$ cat src/rtl/pcm_conditioner.sv
// pcm_conditioner: three-stage sample conditioner between the I2S receiver and
// the 12-bit DAC. Stage 1 removes the microphone DC offset with a first-order
// high-pass filter, stage 2 applies a power-of-two gain with saturation, and
// stage 3 emits offset-binary data with a valid strobe. A retriggerable hold
// counter drives the clip indicator LED.
`timescale 1ns/1ps
module pcm_conditioner #(
  parameter int IN_W      = 24,
  parameter int OUT_W     = 12,
  parameter int DC_K      = 10,
  parameter int CLIP_HOLD = 12_500_000
) (
  input  logic             clk,
  input  logic             rst_n,
  input  logic             in_valid,
  input  logic [IN_W-1:0]  in_data,
  input  logic [2:0]       gain,
  input  logic             bypass_dc,
  output logic             out_valid,
  output logic [OUT_W-1:0] out_data,
  output logic             clip_led
);

  // Filter state width, headroom width for the raw filter sum, gain width.
  localparam int W1 = IN_W + 2;
  localparam int WS = W1 + 2;
  localparam int WG = W1 + 7;
  localparam int CW = $clog2(CLIP_HOLD + 1);
  localparam logic [CW-1:0] HOLD_LD = CW'(CLIP_HOLD);

  // Clamp the raw filter sum into the signed W1 range.
  function automatic logic [W1-1:0] sat_w1(input logic [WS-1:0] raw);
    logic [W1-1:0] res;
    if (raw[WS-1:W1-1] == {(WS-W1+1){raw[WS-1]}}) begin
      res = raw[W1-1:0];
    end else if (raw[WS-1]) begin
      res = {1'b1, {(W1-1){1'b0}}};
    end else begin
      res = {1'b0, {(W1-1){1'b1}}};
    end
    return res;
  endfunction

  // Stage 1 state and pipeline registers
  logic [IN_W-1:0]   r_x_prev;
  logic [W1-1:0]     r_y_prev;
  logic [W1-1:0]     r_s1;
  logic              r_v1;
  // Stage 2 registers
  logic [OUT_W-1:0]  r_sat;
  logic              r_clip;
  logic              r_v2;
  // Stage 3 / output registers
  logic [OUT_W-1:0]  r_out_data;
  logic              r_out_valid;
  logic [CW-1:0]     r_cnt;
  logic              r_clip_led;

  // Stage 1 combinational signals
  logic signed [WS-1:0] w_x_ext;
  logic signed [WS-1:0] w_xp_ext;
  logic signed [WS-1:0] w_yp_ext;
  logic signed [WS-1:0] w_yp_shr;
  logic signed [WS-1:0] w_f_raw;
  logic [W1-1:0]        w_f;
  logic [W1-1:0]        w_s1;
  // Stage 2 combinational signals
  logic signed [WG-1:0] w_g_ext;
  logic signed [WG-1:0] w_g;
  logic signed [WG-1:0] w_v;
  logic                 w_fits;
  logic [OUT_W-1:0]     w_sat;
  logic                 w_clip;
  logic [CW-1:0]        w_cnt_next;

  // DC blocker: f = x - x_prev + y_prev - (y_prev >>> DC_K), saturated.
  always_comb begin
    w_x_ext  = {{(WS-IN_W){in_data[IN_W-1]}}, in_data};
    w_xp_ext = {{(WS-IN_W){r_x_prev[IN_W-1]}}, r_x_prev};
    w_yp_ext = {{(WS-W1){r_y_prev[W1-1]}}, r_y_prev};
    w_yp_shr = w_yp_ext >>> DC_K;
    w_f_raw  = w_x_ext - w_xp_ext + w_yp_ext - w_yp_shr;
    w_f      = sat_w1(w_f_raw);
    if (bypass_dc) begin
      w_s1 = w_x_ext[W1-1:0];
    end else begin
      w_s1 = w_f;
    end
  end

  // Stage 1 registers; filter state advances even in bypass for continuity.
  always_ff @(posedge clk or negedge rst_n) begin
    if (!rst_n) begin
      r_x_prev <= '0;
      r_y_prev <= '0;
      r_s1     <= '0;
      r_v1     <= 1'b0;
    end else begin
      r_v1 <= in_valid;
      if (in_valid) begin
        r_x_prev <= in_data;
        r_y_prev <= w_f;
        r_s1     <= w_s1;
      end
    end
  end

  // Gain, rescale to the output width (floor), and saturate with clip flag.
  always_comb begin
    w_g_ext = {{(WG-W1){r_s1[W1-1]}}, r_s1};
    w_g     = w_g_ext <<< gain;
    w_v     = w_g >>> (IN_W - OUT_W);
    w_fits  = (w_v[WG-1:OUT_W-1] == {(WG-OUT_W+1){w_v[WG-1]}});
    if (w_fits) begin
      w_sat = w_v[OUT_W-1:0];
    end else if (w_v[WG-1]) begin
      w_sat = {1'b1, {(OUT_W-1){1'b0}}};
    end else begin
      w_sat = {1'b0, {(OUT_W-1){1'b1}}};
    end
    w_clip = r_v1 & ~w_fits;
  end

  // Stage 2 registers.
  always_ff @(posedge clk or negedge rst_n) begin
    if (!rst_n) begin
      r_sat  <= '0;
      r_clip <= 1'b0;
      r_v2   <= 1'b0;
    end else begin
      r_v2   <= r_v1;
      r_clip <= w_clip;
      if (r_v1) begin
        r_sat <= w_sat;
      end
    end
  end

  // Stage 3: convert to offset binary by inverting the sign bit.
  always_ff @(posedge clk or negedge rst_n) begin
    if (!rst_n) begin
      r_out_data  <= {1'b1, {(OUT_W-1){1'b0}}};
      r_out_valid <= 1'b0;
    end else begin
      r_out_valid <= r_v2;
      if (r_v2) begin
        r_out_data <= {~r_sat[OUT_W-1], r_sat[OUT_W-2:0]};
      end
    end
  end

  // Hold counter next value: reload on clip, otherwise count down to zero.
  always_comb begin
    if (r_clip) begin
      w_cnt_next = HOLD_LD;
    end else if (r_cnt != '0) begin
      w_cnt_next = r_cnt - {{(CW-1){1'b0}}, 1'b1};
    end else begin
      w_cnt_next = r_cnt;
    end
  end

  // Hold counter and LED; LED uses the next count so it rises with out_valid.
  always_ff @(posedge clk or negedge rst_n) begin
    if (!rst_n) begin
      r_cnt      <= '0;
      r_clip_led <= 1'b0;
    end else begin
      r_cnt      <= w_cnt_next;
      r_clip_led <= (w_cnt_next != '0);
    end
  end

  assign out_valid = r_out_valid;
  assign out_data  = r_out_data;
  assign clip_led  = r_clip_led;

endmodule

$ cat config.mk
export PLATFORM = ihp-sg13g2
export DESIGN_NAME = pcm_conditioner
export DESIGN_NICKNAME = d
export VERILOG_FILES = /design/src/rtl/pcm_conditioner.sv
export SDC_FILE = /design/constraint.sdc
export NUM_CORES = 1
export LEC_CHECK = 0
export ABC_AREA = 1
export BUFFER_PORTS_ARGS = -buffer_cell sg13g2_buf_1
export CAP_MARGIN = 15
export CORE_AREA = 24 24 235 238
export DETAILED_ROUTE_END_ITERATION = 10
export DIE_AREA = 0 0 259 262
export PLACE_DENSITY = 0.53
export SETUP_SLACK_MARGIN = 0.15
export SYNTH_ARGS = -nofsm -noshare
export SYNTH_HDL_FRONTEND = slang
export SYNTH_SLANG_ARGS = --single-unit
$ cat constraint.sdc
create_clock -name clk -period 7.3 [get_ports clk]
set_input_delay 0.73 -clock clk [delete_from_list [all_inputs] [get_ports clk]]
set_output_delay 0.73 -clock clk [all_outputs]
set_load 0.05 [all_outputs]
$ cat ihp-sg13g2_excerpts/config.mk
# From ihp-sg13g2/config.mk (excerpt)
# The design's config.mk overrides what is set with ?=.
export DONT_USE_CELLS += \
sg13g2_lgcp_1 \
sg13g2_sighold \
sg13g2_slgcp_1 \
sg13g2_dfrbp_2
export IO_PLACER_V ?= Metal2
export IO_PLACER_H ?= Metal3
export MIN_ROUTING_LAYER    ?= Metal2
export MAX_ROUTING_LAYER    ?= Metal5
$ cat ihp-sg13g2_excerpts/tech.lef
# From ihp-sg13g2/lef/sg13g2_tech.lef (excerpt)
LAYER Metal2
  TYPE ROUTING ;
  DIRECTION VERTICAL ;
  PITCH 0.48 ;
  WIDTH 0.20 ;
END Metal2
LAYER Metal3
  TYPE ROUTING ;
  DIRECTION HORIZONTAL ;
  PITCH 0.42 ;
  WIDTH 0.20 ;
END Metal3
LAYER Metal4
  TYPE ROUTING ;
  DIRECTION VERTICAL ;
  PITCH 0.48 ;
  WIDTH 0.20 ;
END Metal4
LAYER Metal5
  TYPE ROUTING ;
  DIRECTION HORIZONTAL ;
  PITCH 0.42 ;
  WIDTH 0.20 ;
END Metal5
# From ihp-sg13g2/lef/sg13g2_stdcell.lef (excerpt)
SITE CoreSite
  CLASS CORE ;
  SIZE 0.48 BY 3.78 ;
END CoreSite
$ cat ihp-sg13g2_excerpts/setRC.tcl
# From ihp-sg13g2/setRC.tcl (excerpt)
# kohm/um and pF/um, for estimates until the routed wires are extracted.
set_layer_rc -layer Metal2 -resistance 2.53519E-03 -capacitance 1.69121E-04
set_layer_rc -layer Metal3 -resistance 1.54329E-03 -capacitance 1.82832E-04
set_layer_rc -layer Metal4 -resistance 6.31424E-04 -capacitance 1.66454E-04
set_layer_rc -layer Metal5 -resistance 6.84051E-04 -capacitance 8.57431E-05
set_wire_rc -signal -resistance 2.07259E-03 -capacitance 1.73072E-04
set_wire_rc -clock -resistance 2.48603E-03 -capacitance 1.44812E-04
$ cat ihp-sg13g2_excerpts/cells.lib
/* Parts of the Liberty data used for synthesis and timing (excerpt, values as in the source).
   Cells: for some kinds of gate, the type with the most total area after synthesis of the first
   run. It also covers part of the worst setup path after layout of the first run. Delay tables are
   given for some arcs of that path, cut to the rows and columns near its slews and loads. Of an
   arc's conditions, only those that set its delay on the path are kept. The other tables are
   samples, cut to their first index points. Everything else is left out. */
/* ihp-sg13g2/lib/sg13g2_stdcell_typ_1p20V_25C.lib */
library (sg13g2_stdcell_typ_1p20V_25C) {
  delay_model : table_lookup;
  capacitive_load_unit (1,pf);
  leakage_power_unit : "1pW";
  time_unit : "1ns";
  voltage_unit : "1V";
  nom_temperature : 25;
  nom_voltage : 1.2;
  operating_conditions (sg13g2_stdcell_typ_1p20V_25C) {
    process : 1;
    temperature : 25;
    voltage : 1.2;
  }
  lu_table_template (TIMING_DELAY_7x7ds1) {
    variable_1 : input_net_transition;
    variable_2 : total_output_net_capacitance;
  }
  power_lut_template (passive_POWER_7x1ds1) {
    variable_1 : input_transition_time;
  }
  cell (sg13g2_a21oi_1) {
    area : 9.072;
    cell_leakage_power : 114.477;
    pin (Y) {
      direction : "output";
      function : "!((A1*A2)+B1)";
    }
    pin (A1) {
      direction : "input";
      capacitance : 0.00301392;
    }
    pin (A2) {
      direction : "input";
      capacitance : 0.00304949;
    }
    pin (B1) {
      direction : "input";
      capacitance : 0.00287829;
    }
  }
  cell (sg13g2_and2_1) {
    area : 9.072;
    pin (X) {
      direction : "output";
      function : "(A*B)";
      timing () {
        related_pin : "A";
        timing_sense : positive_unate;
        timing_type : combinational;
        cell_fall (TIMING_DELAY_7x7ds1) {
          index_1 ("0.0966, 0.174");
          index_2 ("0.001, 0.0234, 0.039");
          values ( \
            "0.0899375, 0.147249, 0.182314", \
            "0.110853, 0.169767, 0.205039" \
          );
        }
      }
    }
    pin (A) {
      direction : "input";
      capacitance : 0.00254256;
    }
    pin (B) {
      direction : "input";
      capacitance : 0.00253612;
    }
  }
  cell (sg13g2_dfrbpq_1) {
    area : 48.9888;
    cell_leakage_power : 510.516;
    pin (Q) {
      direction : "output";
      function : "IQ";
    }
    pin (CLK) {
      direction : "input";
      capacitance : 0.00276968;
      internal_power () {
        rise_power (passive_POWER_7x1ds1) {
          index_1 ("0.0186, 0.0966");
          values ( \
            "0.0110468, 0.0106605" \
          );
        }
      }
    }
    pin (D) {
      direction : "input";
      capacitance : 0.00141962;
    }
    pin (RESET_B) {
      direction : "input";
      capacitance : 0.00508666;
    }
    ff (IQ,IQN) {
      clear : "RESET_B'";
      clocked_on : "CLK";
      next_state : "D";
    }
  }
  cell (sg13g2_inv_1) {
    area : 5.4432;
    pin (Y) {
      direction : "output";
      function : "!(A)";
      timing () {
        related_pin : "A";
        timing_sense : negative_unate;
        timing_type : combinational;
        cell_fall (TIMING_DELAY_7x7ds1) {
          index_1 ("0.0966, 0.174");
          index_2 ("0.001, 0.0234, 0.039");
          values ( \
            "0.0396842, 0.11785, 0.155482", \
            "0.0504068, 0.151895, 0.196172" \
          );
        }
      }
    }
    pin (A) {
      direction : "input";
      capacitance : 0.00286745;
    }
  }
  cell (sg13g2_nand2_1) {
    area : 7.2576;
    cell_leakage_power : 81.2456;
    pin (Y) {
      direction : "output";
      function : "!(A*B)";
    }
    pin (A) {
      direction : "input";
      capacitance : 0.00288593;
    }
    pin (B) {
      direction : "input";
      capacitance : 0.00297812;
    }
  }
  cell (sg13g2_nand2_2) {
    area : 10.8864;
    pin (Y) {
      direction : "output";
      function : "!(A*B)";
      timing () {
        related_pin : "A";
        timing_sense : negative_unate;
        timing_type : combinational;
        cell_fall (TIMING_DELAY_7x7ds1) {
          index_1 ("0.0186, 0.0966");
          index_2 ("0.001, 0.0468");
          values ( \
            "0.027759, 0.128487", \
            "0.0486642, 0.169885" \
          );
        }
      }
    }
    pin (A) {
      direction : "input";
      capacitance : 0.00559162;
    }
    pin (B) {
      direction : "input";
      capacitance : 0.00571313;
    }
  }
  cell (sg13g2_nor2_1) {
    area : 7.2576;
    pin (Y) {
      direction : "output";
      function : "!(A+B)";
      timing () {
        related_pin : "B";
        timing_sense : negative_unate;
        timing_type : combinational;
        cell_fall (TIMING_DELAY_7x7ds1) {
          index_1 ("0.0186, 0.0966");
          index_2 ("0.001, 0.0234");
          values ( \
            "0.0219387, 0.0737406", \
            "0.0431965, 0.119781" \
          );
        }
      }
    }
    pin (A) {
      direction : "input";
      capacitance : 0.00304068;
    }
    pin (B) {
      direction : "input";
      capacitance : 0.00291906;
    }
  }
  cell (sg13g2_xor2_1) {
    area : 14.5152;
    pin (X) {
      direction : "output";
      function : "(A^B)";
      timing () {
        related_pin : "A";
        timing_sense : positive_unate;
        timing_type : combinational;
        when : "!B";
        cell_fall (TIMING_DELAY_7x7ds1) {
          index_1 ("0.0186, 0.0966");
          index_2 ("0.001, 0.0234");
          values ( \
            "0.0876569, 0.14919", \
            "0.116582, 0.179129" \
          );
        }
      }
    }
    pin (A) {
      direction : "input";
      capacitance : 0.00574527;
    }
    pin (B) {
      direction : "input";
      capacitance : 0.00513561;
    }
  }
}
# Cells and area after synthesis of the first run, for the excerpt's cell types
[synth_cell_usage]
columns = ["cell_type", "n", "area_um2"]
rows = [
  ["dfrbpq_1", 124, 6074.6],
  ["nand2_1", 263, 1908.7],
  ["a21oi_1", 170, 1542.2],
  ["nor2_1", 149, 1081.4],
  ["inv_1", 91, 495.3],
  ["nand2_2", 12, 130.6],
  ["xor2_1", 8, 116.1],
  ["and2_1", 3, 27.2],
  ["other types (24)", 349, 3923.8],
  ["total", 1169, 15300.0],
]

# Worst setup path after layout of the first run, arc by arc
# Extracted parasitics: loads include the wires, and delays are computed at the effective capacitance, not at the whole load.
[layout_path_start]
path_kind = "in2reg"
port_arrival_ns = 0.7300
[layout_arcs]
columns = ["cell_type", "pins", "edges", "wire_delay_in_ns", "in_slew_ns", "load_pF", "cell_delay_ns", "out_arrival_ns"]
rows = [
  ["buf_1", "A to X", "rise to rise", 0.0000, 0.0001, 0.0112, 0.0717, 0.8018],
  ["nand3_1", "B to Y", "rise to fall", 0.0001, 0.0535, 0.0102, 0.1219, 0.9238],
  ["and2_1", "A to X", "fall to fall", 0.0000, 0.1064, 0.0116, 0.1196, 1.0434],
  ["xor2_1", "A to X", "fall to fall", 0.0002, 0.0465, 0.0097, 0.1219, 1.1655],
  ["xnor2_1", "B to Y", "fall to fall", 0.0000, 0.0954, 0.0081, 0.1333, 1.2988],
  ["nor2_1", "B to Y", "fall to rise", 0.0001, 0.0685, 0.0132, 0.1262, 1.4252],
  ["inv_1", "A to Y", "rise to fall", 0.0002, 0.1280, 0.0031, 0.0523, 1.4777],
  ["nand2_1", "A to Y", "fall to rise", 0.0000, 0.0352, 0.0101, 0.0551, 1.5328],
  ["nor2_1", "B to Y", "rise to fall", 0.0000, 0.0600, 0.0033, 0.0398, 1.5726],
  ["nand2_1", "B to Y", "fall to rise", 0.0000, 0.0423, 0.0038, 0.0428, 1.6154],
  ["nand2_1", "A to Y", "rise to fall", 0.0000, 0.0326, 0.0130, 0.0864, 1.7018],
  ["nand2_2", "A to Y", "fall to rise", 0.0002, 0.0870, 0.0128, 0.0592, 1.7611],
  ["[13 not listed]", "-", "-", "-", "-", "-", "-", "-"],
  ["nand2_1", "A to Y", "fall to rise", 0.0002, 0.0527, 0.0040, 0.0417, 2.5593],
  ["nand2_1", "A to Y", "rise to fall", 0.0000, 0.0324, 0.0094, 0.0705, 2.6298],
  ["nand2_1", "A to Y", "fall to rise", 0.0001, 0.0682, 0.0097, 0.0662, 2.6961],
  ["nand2_2", "A to Y", "rise to fall", 0.0002, 0.0560, 0.0147, 0.0707, 2.7670],
  ["nand2_2", "A to Y", "fall to rise", 0.0002, 0.0592, 0.0108, 0.0470, 2.8142],
  ["nand3_1", "A to Y", "rise to fall", 0.0001, 0.0381, 0.0347, 0.2565, 3.0708],
  ["buf_1", "A to X", "fall to fall", 0.0006, 0.3027, 0.0371, 0.2193, 3.2907],
  ["buf_1", "A to X", "fall to fall", 0.0003, 0.1223, 0.0306, 0.1653, 3.4563],
  ["a21oi_1", "A1 to Y", "fall to rise", 0.0002, 0.1011, 0.0088, 0.1222, 3.5786],
  ["nand2_1", "A to Y", "rise to fall", 0.0001, 0.1084, 0.0035, 0.0677, 3.6464],
  ["nand2_1", "A to Y", "fall to rise", 0.0000, 0.0475, 0.0066, 0.0486, 3.6950],
  ["nand2_1", "A to Y", "rise to fall", 0.0001, 0.0486, 0.0022, 0.0442, 3.7393],
]
[layout_path_end]
arrival_time_ns = 3.7393
required_ns = 7.5451
path_slack_ns = 3.8058

==> results of run 1 <==
[final cells by class]
cell class              count  share of cell area (%)
multi-input cells         894                    47.1
flip-flops and latches    124                    35.6
clock buffers              49                    8.82
repair buffers            109                    4.64
inverters                 107                    3.65
clock inverters             4                   0.128
[metal layers]
metal | vias to the layer above | share of wire, % | GRT usage (%) | wire (um)
Metal5 | - | 0.080 | 0 | 23
Metal4 | 2 | 1.1 | 0 | 304
Metal1 | 4072 | - | - | -
Metal3 | 79 | 49 | 10.3 | 13900
Metal2 | 3281 | 50 | 12.7 | 14400
[Yosys cell counts, drive strengths merged]
| library cell | instances | area share, % |
|---|---|---|
| a21oi | 172 | 10 |
| and2 | 3 | 0.18 |
| dfrbpq | 124 | 40 |
| xnor2 | 67 | 6.4 |
| nor4 | 5 | 0.43 |
| a22oi | 21 | 1.5 |
| o21ai | 51 | 3.0 |
| xor2 | 8 | 0.76 |
| a21o | 3 | 0.25 |
| and3 | 1 | 0.083 |
| nor3 | 6 | 0.36 |
| nor2 | 167 | 8.3 |
| nand3 | 23 | 1.4 |
| nand2 | 275 | 13 |
| inv | 107 | 4.1 |
| mux2 | 10 | 1.2 |
| buf | 42 | 3.5 |
| nor2b | 53 | 3.1 |
| nand2b | 27 | 1.8 |
| dlygate4sd2 | 2 | 0.19 |
| nand4 | 2 | 0.14 |
[placed cells by master (no fill, tap or decap)]
| cell | synthesis | final |
|---|---|---|
| sg13g2_mux2_2 | 2 | 2 |
| sg13g2_xnor2_1 | 67 | 67 |
| sg13g2_buf_8 | 13 | 33 |
| sg13g2_a21oi_2 | 2 | 2 |
| sg13g2_nand2_2 | 12 | 12 |
| sg13g2_nand2b_1 | 22 | 22 |
| sg13g2_buf_16 | 0 | 16 |
| sg13g2_nand3_1 | 23 | 23 |
| sg13g2_a21o_1 | 3 | 3 |
| sg13g2_dfrbpq_1 | 124 | 124 |
| sg13g2_a22oi_1 | 21 | 21 |
| sg13g2_and3_1 | 1 | 1 |
| sg13g2_nand2_1 | 263 | 263 |
| sg13g2_mux2_1 | 8 | 8 |
| sg13g2_xor2_1 | 8 | 8 |
| sg13g2_inv_2 | 15 | 15 |
| sg13g2_nor2b_1 | 53 | 53 |
| sg13g2_nor3_1 | 6 | 6 |
| sg13g2_buf_1 | 25 | 109 |
| sg13g2_and2_1 | 3 | 3 |
| sg13g2_inv_8 | 1 | 1 |
| sg13g2_inv_1 | 91 | 95 |
| sg13g2_nor4_1 | 4 | 4 |
| sg13g2_nor2_2 | 18 | 18 |
| sg13g2_nor4_2 | 1 | 1 |
| sg13g2_nor2_1 | 149 | 149 |
| sg13g2_a21oi_1 | 170 | 170 |
| sg13g2_nand2b_2 | 5 | 5 |
| sg13g2_o21ai_1 | 51 | 51 |
| sg13g2_nand4_1 | 2 | 2 |
[worst max-delay path: cells and delay by family]
| kind | cells | cell delay [ns] |
|---|---|---|
| compound gates | 1 | 0.12 |
| xor+xnor | 2 | 0.25 |
| buf+inv | 4 | 0.51 |
| simple gates | 30 | 2.14 |
[stage by stage]
stage | setup slack [ns] | cells | hold WS (ns)
finish | 3.81 | 1287 | 0.234
global route | 3.43 | 1287 | 0.250
CTS | 3.85 | 1287 | 0.241
detailed placement | 3.50 | 1234 | 0.228
global placement | 3.56 | 1234 | 0.229
floorplan | 4.28 | 1169 | 0.191
[kinds of logic (layout without fill, tap and decap cells)]
logic type,after synthesis,in the layout,synth area share [%]
buf+inv,151,269,7.79
compound gates,247,247,15.0
xor+xnor,75,75,7.12
flops,124,124,39.7
simple gates,562,562,29.1
mux,10,10,1.21
[state kept, by name, indices dropped and copies added (netlist names)]
name and flops:
r_cnt 24, r_v1 1, r_y_prev 26, r_s1 21, r_sat 12, r_clip 1, out_data 12, r_v2 1
r_x_prev 24, out_valid 1, clip_led 1
[how the worst max path moves through the flow]
stage	endpoint	slack, ns	cells past startpoint
floorplan	r_y_prev[23]	4.28	35
global placement	r_s1[10]	3.56	36
detailed placement	r_s1[11]	3.50	37
CTS	r_s1[11]	3.85	37
global route	r_s1[11]	3.43	37
finish	r_s1[16]	3.81	37
==> results, run 1 <==
- The class of the most critical setup path is primary input to flop.
- The flow ran to the end, but the final reports show violations.
- For this run, the number of Yosys warnings is 1.
- The synthesized netlist cell count is 1169.
- The die width is 259 um.
- The critical-path cell with the highest stage delay is sg13g2_nand3_1.
- After clock tree synthesis, the clock-pin slew on the worst setup and hold paths is 0.02 ns.
- The reported max-cap violation count is 0.
- The worst hold path belongs to the class flop to flop.
- The die is 262 um tall.
- After global routing the overflow that remains totals 0.
- At the end of the flow the core is filled with cells to 38.9%.
- The initial standard-cell utilization of the core is 34.9%.
- The cell depth of the worst flop-to-flop path is 37.
- For the final routed database, the setup TNS stands at 0 ns.
- In the final layout, the share of cells above drive strength 1 is 8.16%.
- The relative slew slack is 87.9%.
- The post-detailed-placement half-perimeter wirelength is 22700 um.
- In this run the cell area measured after placement is 0.0155 mm^2.
- The number of global-route vias before repair is 7763.
- The clock insertion delay at the later pin of the skew report is 0.37 ns.
- Data arrives at the worst endpoint at 3.74 ns.
- TritonCTS built the clock tree.
- For this design, the CTS-stage hold fixing added 0 buffers.
- The netlist uses 32 different library cells.
- The wire length reported by the detailed router is 28700 um.
- After clock tree synthesis, the repair step resized 0 gates.
- STA classifies the critical path endpoint as a flop.
- The final reports fail on fanout limit.
- The worst path in the final design needs a cycle of 3.49 ns, including I/O delays and setup.
- The worst hold path endpoint is r_v2.
- The H-tree depth is 5.
- The tree is rooted in a sg13g2_buf_8.
- Setup repair after global routing left no endpoint under its margin.
- The end of the worst register-to-register path is r_s1[16].
- The final critical path takes up 47.9% of the cycle.
- The aggregate global-route resource usage is 5.71%.
- The number of standard-cell rows in the floorplan is 55.
- The floorplan step defined a core boundary enclosing 0.0438 mm^2.
- 0 antenna diodes ended up in the layout.
- The multi-input logic area is 0.00803 mm^2.
- Clock skew on the completed layout was measured at 0.0115 ns.
- The final layout contains 1316 nets.
- For the worst setup path, the data required time is 7.55 ns.
- The count of vias placed by the detailed router is 7434.
- For the pin with the worst max-slew slack, the measured transition is 0.303 ns.
- TritonCTS created 49 clock buffers.
- The layout has 2833 filler cells.
- The sequential standard cell area is 0.00607 mm^2.
- The top fanout value on the critical path is 8.
- The highest cell delay on the worst timing path is 0.26 ns.
- The clock net in this run drives a total of 124 sinks.
- The startpoint type of the worst setup path is a primary input.
- Each instance of the synthesized netlist takes up on average 13.1 um^2.
- Summing every instance area after synthesis gives 0.0153 mm^2.
- The share of the yosys chip area belonging to registers is 39.7%.
- During tapcell insertion the tool placed 0 well taps.
- The final hold violation count is 0.
- The number of max-fanout violations in the final report was 1.
- The finished cells cover 0.0170 mm^2.
- Dividing the detail-routed via count by the number of cells gives 5.78.
- The worst register-to-register path begins at r_y_prev[14].
- For this run, the top clock speed supported by timing is 286 MHz.
- The number of endpoints failing setup at the final stage is 0.
- For this block, the initial DRC count from the detailed router was 300.
- The boundary pin count is 45.
- Compared with the post-synthesis result, the final layout area differs by 11.4%.
- The number of antenna violations at the first check in global routing is 0.
- The cell type with the highest occurrence count on the critical path is sg13g2_nand2_1.
- The worst-case register-to-register setup slack is 3.87 ns.
- The final count of pins violating max slew was 0.
- After detailed routing, the number of remaining DRC violations is 0.
- The synthesized design contains 124 register bits.
- The largest net degree at the start of global routing is 17.
- The worst hold path depth is 0.
- The number of buffers added on ports is 44.
- The number of buffers on the longest clock path is 3.
- The first global-routing pass estimated 45900 um of wire.
- When the netlist entered floorplanning its net count stood at 1200.
- Dividing the detail-routed wire length by the instance count gives 22.3 um.
- The area of the die is 0.0679 mm^2.
- The final antenna-violating net count is 0.
- The most critical setup path has its startpoint at in_data[3].
- The total iterations of the first detailed-routing run is 5.
- The number of buffers added for setup after CTS is 0.
- The routability congestion estimate from global placement is 0.464.
- In this run the most critical hold path is launched from r_v1.
Power of run 1 is left out: the tool's default activity adds up to more than one toggle a clock period on the data nets, which glitch-free logic cannot reach.
==> run 2, diff against run 1 <==
--- a/config.mk
+++ b/config.mk
@@ -11,7 +11,7 @@
 export CORE_AREA = 24 24 235 238
 export DETAILED_ROUTE_END_ITERATION = 10
 export DIE_AREA = 0 0 259 262
-export PLACE_DENSITY = 0.53
+export PLACE_DENSITY = 0.55
 export SETUP_SLACK_MARGIN = 0.15
 export SYNTH_ARGS = -nofsm -noshare
 export SYNTH_HDL_FRONTEND = slang
==> constraint.sdc (replaced) <==
create_clock -name clk -period 3.1 [get_ports clk]
set_input_delay 0.31 -clock clk [delete_from_list [all_inputs] [get_ports clk]]
set_output_delay 0.31 -clock clk [all_outputs]
set_load 0.05 [all_outputs]
==> run 2 against run 1 <==
Effect of this change:
- the flow still finishes with violations (fanout limit)
- count of clock-buffer cells in the layout unchanged
- via count up 8.1%
- utilization up 4.2 points
- die area unchanged
- critical path type is now flop to flop
- critical endpoint is now r_s1[11]
- largest cell class unchanged
==> results, run 2 (synthesis results as in run 1) <==
- The number of max-fanout violations in the final report was 1.
- The average detailed-routed wire length per instance is 21.8 um.
- Relative to the synthesized area, the layout overhead comes to 23.5%.
- The clock sink count is 124.
- Across every metal layer, demand over resource in global routing totals 5.73%.
- The Metal2 usage in global routing is 12.8%.
- The run finished, with violations left.
- The number of flip-flops under the largest register name is 26.
- The most common library cell in the layout ignoring fill and taps is sg13g2_buf_1.
- The most crowded layer after global routing is Metal2.
- In this run the clock root is driven by a sg13g2_buf_8.
- Excluding fillers, the count of instances in the completed layout stands at 1433.
- The relative slew slack is 89.3%.
- The post-detailed-placement half-perimeter wirelength is 23100 um.
- The number of standard-cell rows in the floorplan is 55.
- The first routing iteration left 362 violations.
- The tool flagged a number of max-cap violations equal to 0.
- STA puts the critical path data arrival time at 3.26 ns.
- The final layout contains routed wiring with a total length of 31300 um.
- The tightest min-delay check is of the primary input to flop type.
- The fraction of layout cells with a size suffix above 1 is 19.4%.
- Among the stages of the critical path, the cell type that occurs most often is sg13g2_buf_1.
- The core occupancy in the finished layout is 43.1%.
- The detail route stage leaves a number of antenna-violating nets equal to 0.
- Counting tap cells, the placed design contains a total of 1251 instances.
- Together, buffers and inverters on the worst path number 17.
- Hold is met by 0.123 ns.
- The clock tree from TritonCTS is built.
- The achievable frequency is 331 MHz.
- The register with the most flip-flops in the final layout is r_y_prev.
- The clock-pin slew on the worst setup and hold paths is 0.02 ns.
- The global-route wire length before repair is 45900 um.
- The H-tree depth is 5.
- The final period utilization is 97.5%.
- The core region is 0.0438 mm^2.
- The final reports fail on fanout limit.
- The die is 262 um tall.
- The final hold violation count is 0.
- The total iterations of the first detailed-routing run is 4.
- For the worst-skew pair, the clock arrives at the later sink with an insertion delay of 0.38 ns.
- Detailed routing inserted a total of 8039 vias.
- Among cell families on the critical path, the largest total delay comes from buffers and inverters.
- Along the worst path, the maximum fanout reaches 4.
- The aggregate negative setup slack is 0 ns.
- The number of well taps is 0.
- The number of endpoints failing setup at the final stage is 0.
- The die covers 0.0679 mm^2.
- After detailed routing, the number of remaining DRC violations is 0.
- At the pin with the least slew margin, the transition time is 0.267 ns.
- Counting along the longest clock path gives a buffer depth of 3.
- STA classifies the critical path startpoint as a flop.
- 45 I/O pins were placed.
- Setup repair after global routing could not meet its margin everywhere.
- For the worst setup path, the data required time is 3.34 ns.
- Summed over all layers, the global routing overflow is 0.
- The routability congestion estimate from global placement is 0.473.
- The largest registers in the layout are r_y_prev x26, r_cnt x24, r_x_prev x24.
- The number of global-route vias before repair is 7765.
- The critical-path cell with the highest stage delay is sg13g2_dfrbpq_2.
- The highest cell delay on the worst timing path is 0.24 ns.
- Global routing used 0.0696% of the available Metal4 tracks.
- The critical path capture point type is a flop.
- For the final database, setup skew stands at 0.0261 ns.
- The initial standard-cell utilization of the core is 34.9%.
- The final count of pins violating max slew is 0.
- The class of the most critical setup path is flop to flop.
- Entering global routing, the biggest net connects 17 pins.
- Leaving out fill and tap cells, the most frequent cells in the layout are sg13g2_buf_1 (227), sg13g2_nand2_1 (183), sg13g2_nor2_1 (143).
- The number of nets in the finished design is 1462.
- The detailed-route vias per instance is 5.61.
- The number of hold-repair buffers added at the cts stage is 0.
- After layout, the minimum clock period comes to 3.02 ns.
- The number of buffers created by CTS is 49.
- The number of antenna diodes in the final layout is 0.
- The Metal3 usage in global routing is 10.3%.
- During placement, the flow inserted port buffers numbering 44.
- The number of antenna violations at the first check in global routing is 0.
- From left edge to right edge, the die measures 259 um.
==> run 2: changes by cell type in the layout (fill, tap and decap cells not counted), sizes merged <==
cell / previous run / this run
buf: 158 / 304
==> run 2: repair_timing <==
action                                  CTS  global route
setup buffers                            13           116
resized for setup                        15           165
endpoints found under the hold margin     0             0
endpoints found under the setup margin   39            52
pin swaps                                 7            43
==> run 2: worst register-to-register path: cells and delay by family, from the launching register on <==
family / cells / stage delay, ns
buffers and inverters: 17 / 1.14
and+or+nand+nor: 17 / 0.99
xor gates and xnor gates: 3 / 0.41
DFF: 1 / 0.24
AOI/OAI and AO/OA: 1 / 0.09
==> run 2: final timing paths <==
| kind | startpoint | to | slack, ns | cells after the start |
|---|---|---|---|---|
| min in group asynchronous | rst_n | r_x_prev[20] | 0.20 | 1 |
| hold / removal | in_data[3] | r_x_prev[3] | 0.12 | 3 |
| hold reg to reg | r_v1 | r_v2 | 0.23 | 0 |
| max in group asynchronous | rst_n | clip_led | 2.02 | 5 |
| setup reg to reg | r_y_prev[13] | r_s1[11] | 0.08 | 38 |
| setup / recovery | r_y_prev[13] | r_s1[11] | 0.08 | 38 |
==> run 2: area by class of cell <==
type	count	area (um^2)
inverters	107	635
clock inverters	4	21.8
multi-input cells	894	8600
repair buffers	255	2050
clock buffers	49	1500
flip-flops and latches	124	6090
fillers	2709	24900
==> run 2: metrics by stage <==
step	cell area (um^2)	worst slack [ns]
2_1_floorplan	15300	0.483
5_1_grt	18900	-0.205
3_5_place_dp	15700	-0.0404
6_report	18900	0.0778
3_3_place_gp	15700	0.0218
4_1_cts	17300	0.145
==> run 2: metal layers <==
| layer | part of all wire (%) | wire length [um] | up-vias |
|---|---|---|---|
| Metal5 | 0 | 0 | - |
| Metal1 | - | - | 4370 |
| Metal4 | 2.7 | 858 | 0 |
| Metal2 | 53 | 16400 | 3542 |
| Metal3 | 45 | 14000 | 127 |
Power of run 2 is left out for the same reason.
==> run 3, diff against run 2 <==
--- a/config.mk
+++ b/config.mk
@@ -8,10 +8,10 @@
 export ABC_AREA = 1
 export BUFFER_PORTS_ARGS = -buffer_cell sg13g2_buf_1
 export CAP_MARGIN = 15
-export CORE_AREA = 24 24 235 238
+export CORE_AREA = 24 24 191 194
 export DETAILED_ROUTE_END_ITERATION = 10
-export DIE_AREA = 0 0 259 262
-export PLACE_DENSITY = 0.55
+export DIE_AREA = 0 0 215 218
+export PLACE_DENSITY = 0.8
 export SETUP_SLACK_MARGIN = 0.15
 export SYNTH_ARGS = -nofsm -noshare
 export SYNTH_HDL_FRONTEND = slang
==> constraint.sdc (replaced) <==
create_clock -name clk -period 2.45 [get_ports clk]
set_input_delay 0.245 -clock clk [delete_from_list [all_inputs] [get_ports clk]]
set_output_delay 0.245 -clock clk [all_outputs]
set_load 0.05 [all_outputs]
==> run 3 against run 2 <==
Effect of this change:
- the flow finishes with violations (fanout limit, setup timing)
- sequential share of layout area down 4.2 points
- global-route usage up 5.3 points
- maximum frequency down 20%
- flip-flop and latch count unchanged
- worst hold slack worse by 0.079 ns
- first-iteration DRC count rose to 2.9 times the previous value
- critical path depth up 3
- die area down 31%
==> results, run 3 (synthesis results as in run 1) <==
- The flow ran to the end, but the final reports show violations.
- The checks that failed: fanout limit, setup timing.
- The worst path in the final design needs a cycle of 3.77 ns, including I/O delays and setup.
- 45 I/O pins were placed.
- CTS placed an instance of sg13g2_buf_8 at the clock tree root.
- The first global-routing pass estimated 60000 um of wire.
- On the critical path, the stage with the largest delay is an instance of sg13g2_nor4_2.
- Counting the buffers created by CTS gives 49.
- In the final layout, the share of cells above drive strength 1 is 23.8%.
- In the final design database the tool counted 1743 nets.
- The number of global-route vias before repair is 9250.
- The clock tree from TritonCTS is built.
- The clock insertion delay at the later pin of the skew report is 0.38 ns.
- For this run, the slowest stage of the critical path takes 0.26 ns.
- Setup repair after global routing could not meet its margin everywhere.
- The clock-pin slew on the worst setup and hold paths is 0.03 ns.
- In the final layout, the registers with the most flip-flops are r_y_prev x26, r_cnt x24, r_x_prev x24.
- Using the TritonRoute via totals, the vias-per-cell ratio works out to 6.38.
- The achievable frequency is 266 MHz.
- The final hold violation count is 0.
- The die extent in y is 218 um.
- Leaving out fill and tap cells, the most frequent cells in the layout are sg13g2_buf_1 (413), sg13g2_nand2_1 (164), sg13g2_nor2_1 (142).
- The total iterations of the first detailed-routing run is 5.
- The library cell used most frequently in the layout, excluding fill and tap cells, is sg13g2_buf_1.
- The cell type with the highest occurrence count on the critical path is sg13g2_nor2_2.
- In the final layout, the multi-input gates occupy 0.00875 mm^2.
- The slew at the pin closest to its max-slew limit is 0.333 ns.
- The critical path data arrival time is 4.00 ns.
- The sequential standard cell area is 0.00609 mm^2.
- The final count of pins violating max slew was 0.
- The largest net degree at the start of global routing is 17.
- STA classifies the critical path startpoint as a flop.
- Across the routed clock network, the largest skew measured is 0.0171 ns.
- The H-tree was split into 5 levels.
- The aggregate negative setup slack is -43.08 ns.
- The initial standard-cell utilization of the core is 55.2%.
- The average detailed-routed wire length per instance is 28.8 um.
- The number of flip-flops under the largest register name is 26.
- The DRC violation total after the first TritonRoute iteration is 1061.
- The signed area change from the synthesized netlist to the final layout is 41.8%.
- The floorplan step defined a die boundary enclosing 0.0469 mm^2.
- Summing over every cut layer, the via total after detailed routing is 10900.
- The number of well taps is 0.
- The final antenna-violating net count is 0.
- Port buffering added 44 buffers.
- The post-detailed-placement half-perimeter wirelength is 22500 um.
- The overflow left after global routing is 0.
- For this run, design rule violations remaining after detail routing come to 0.
- The clock net in this run drives a total of 124 sinks.
- The layout has 1026 filler cells.
- The number of antenna diodes is 0.
- Setup violations remaining at the end of the flow were counted as 72.
- The class of the most critical setup path is flop to flop.
- Headroom to the max-slew limit came out at 86.7%.
- The top fanout value on the critical path is 2.
- The clock passes through at most 3 buffers.
- The register with the most flip-flops is r_y_prev.
- Cells fill 78.3% of the core in the end.
- The final period utilization is 154%.
- The number of max-fanout violations in the final report is 1.
- The area inside the core boundary is 0.0277 mm^2.
- The worst setup path is captured at a flop.
- STA puts the critical path data required time at 2.69 ns.
- Max-cap violations in this run came to 0.
- For this run, the number of standard cells in the final layout without fillers is 1715.
- Hold repair after CTS inserted 0 buffers.
- The die is 215 um wide.
- The slack of the critical path is -1.32 ns.
- The worst min-delay path category is primary input to flop.
- Including well taps, the total number of placed cells is 1376.
- The aggregate global-route resource usage is 11.0%.
- The cell family with the largest share of critical-path delay is simple AND/OR/NAND/NOR gates.
- The number of buffers and inverters on the critical path is 14.
- The routability congestion estimate from global placement is 0.475.
- The floorplan has 44 rows.
- The number of antenna violations at the first check in global routing is 0.
- The wire length reported by the detailed router is 49400 um.
run 3: cell types whose count changed in the layout (fill, tap and decap cells not counted), moves of 2 or more:
cell	change
sg13g2_buf_1	+186
sg13g2_buf_2	+71
sg13g2_buf_8	+25
sg13g2_nand2_1	-19
sg13g2_nand2_2	+19
sg13g2_a21oi_1	-13
sg13g2_a21oi_2	+13
sg13g2_buf_16	+2
sg13g2_buf_4	-2
sg13g2_nor3_1	-2
sg13g2_nor3_2	+2
run 3: area by class of cell:
| class | count | area share (%) |
|---|---|---|
| flip-flops and latches | 124 | 28.1 |
| repair buffers | 536 | 21.6 |
| clock buffers | 50 | 6.96 |
| multi-input cells | 894 | 40.3 |
| clock inverters | 4 | 0.100 |
| inverters | 107 | 2.95 |
run 3: worst paths after layout:
path,cells past startpoint,startpoint,to,slack [ns]
min,1,in_valid,r_v1,0.04
max,41,r_cnt[0],clip_led,-1.32
max reg2reg,41,r_cnt[0],clip_led,-1.32
min reg2reg,0,r_v1,r_v2,0.27
min in group asynchronous,2,rst_n,r_x_prev[22],0.42
max in group asynchronous,4,rst_n,r_cnt[8],1.48
run 3: repair_timing:
action,CTS,global route
gates resized for setup,83,188
pin swaps,30,38
setup endpoints to repair,70,72
setup buffers,185,100
run 3: routing by layer:
layer / GRT usage [%] / wire length [um] / part of all wire, %
Metal2: 28.4 / 23000 / 46
Metal3: 14.9 / 17100 / 35
Metal4: 2.27 / 9210 / 19
Metal5: 0 / 164 / 0.33
run 3: metrics by stage:
step	hold slack, ns	setup WS, ns	cell area, um^2
2_1_floorplan	0.191	-0.108	15500
3_3_place_gp	0.221	-0.229	16800
3_5_place_dp	0.219	-0.343	16800
4_1_cts	0.0185	-0.337	20100
5_1_grt	0.00578	-1.44	21700
6_report	0.0436	-1.32	21700
Power of run 3 is left out for the same reason.
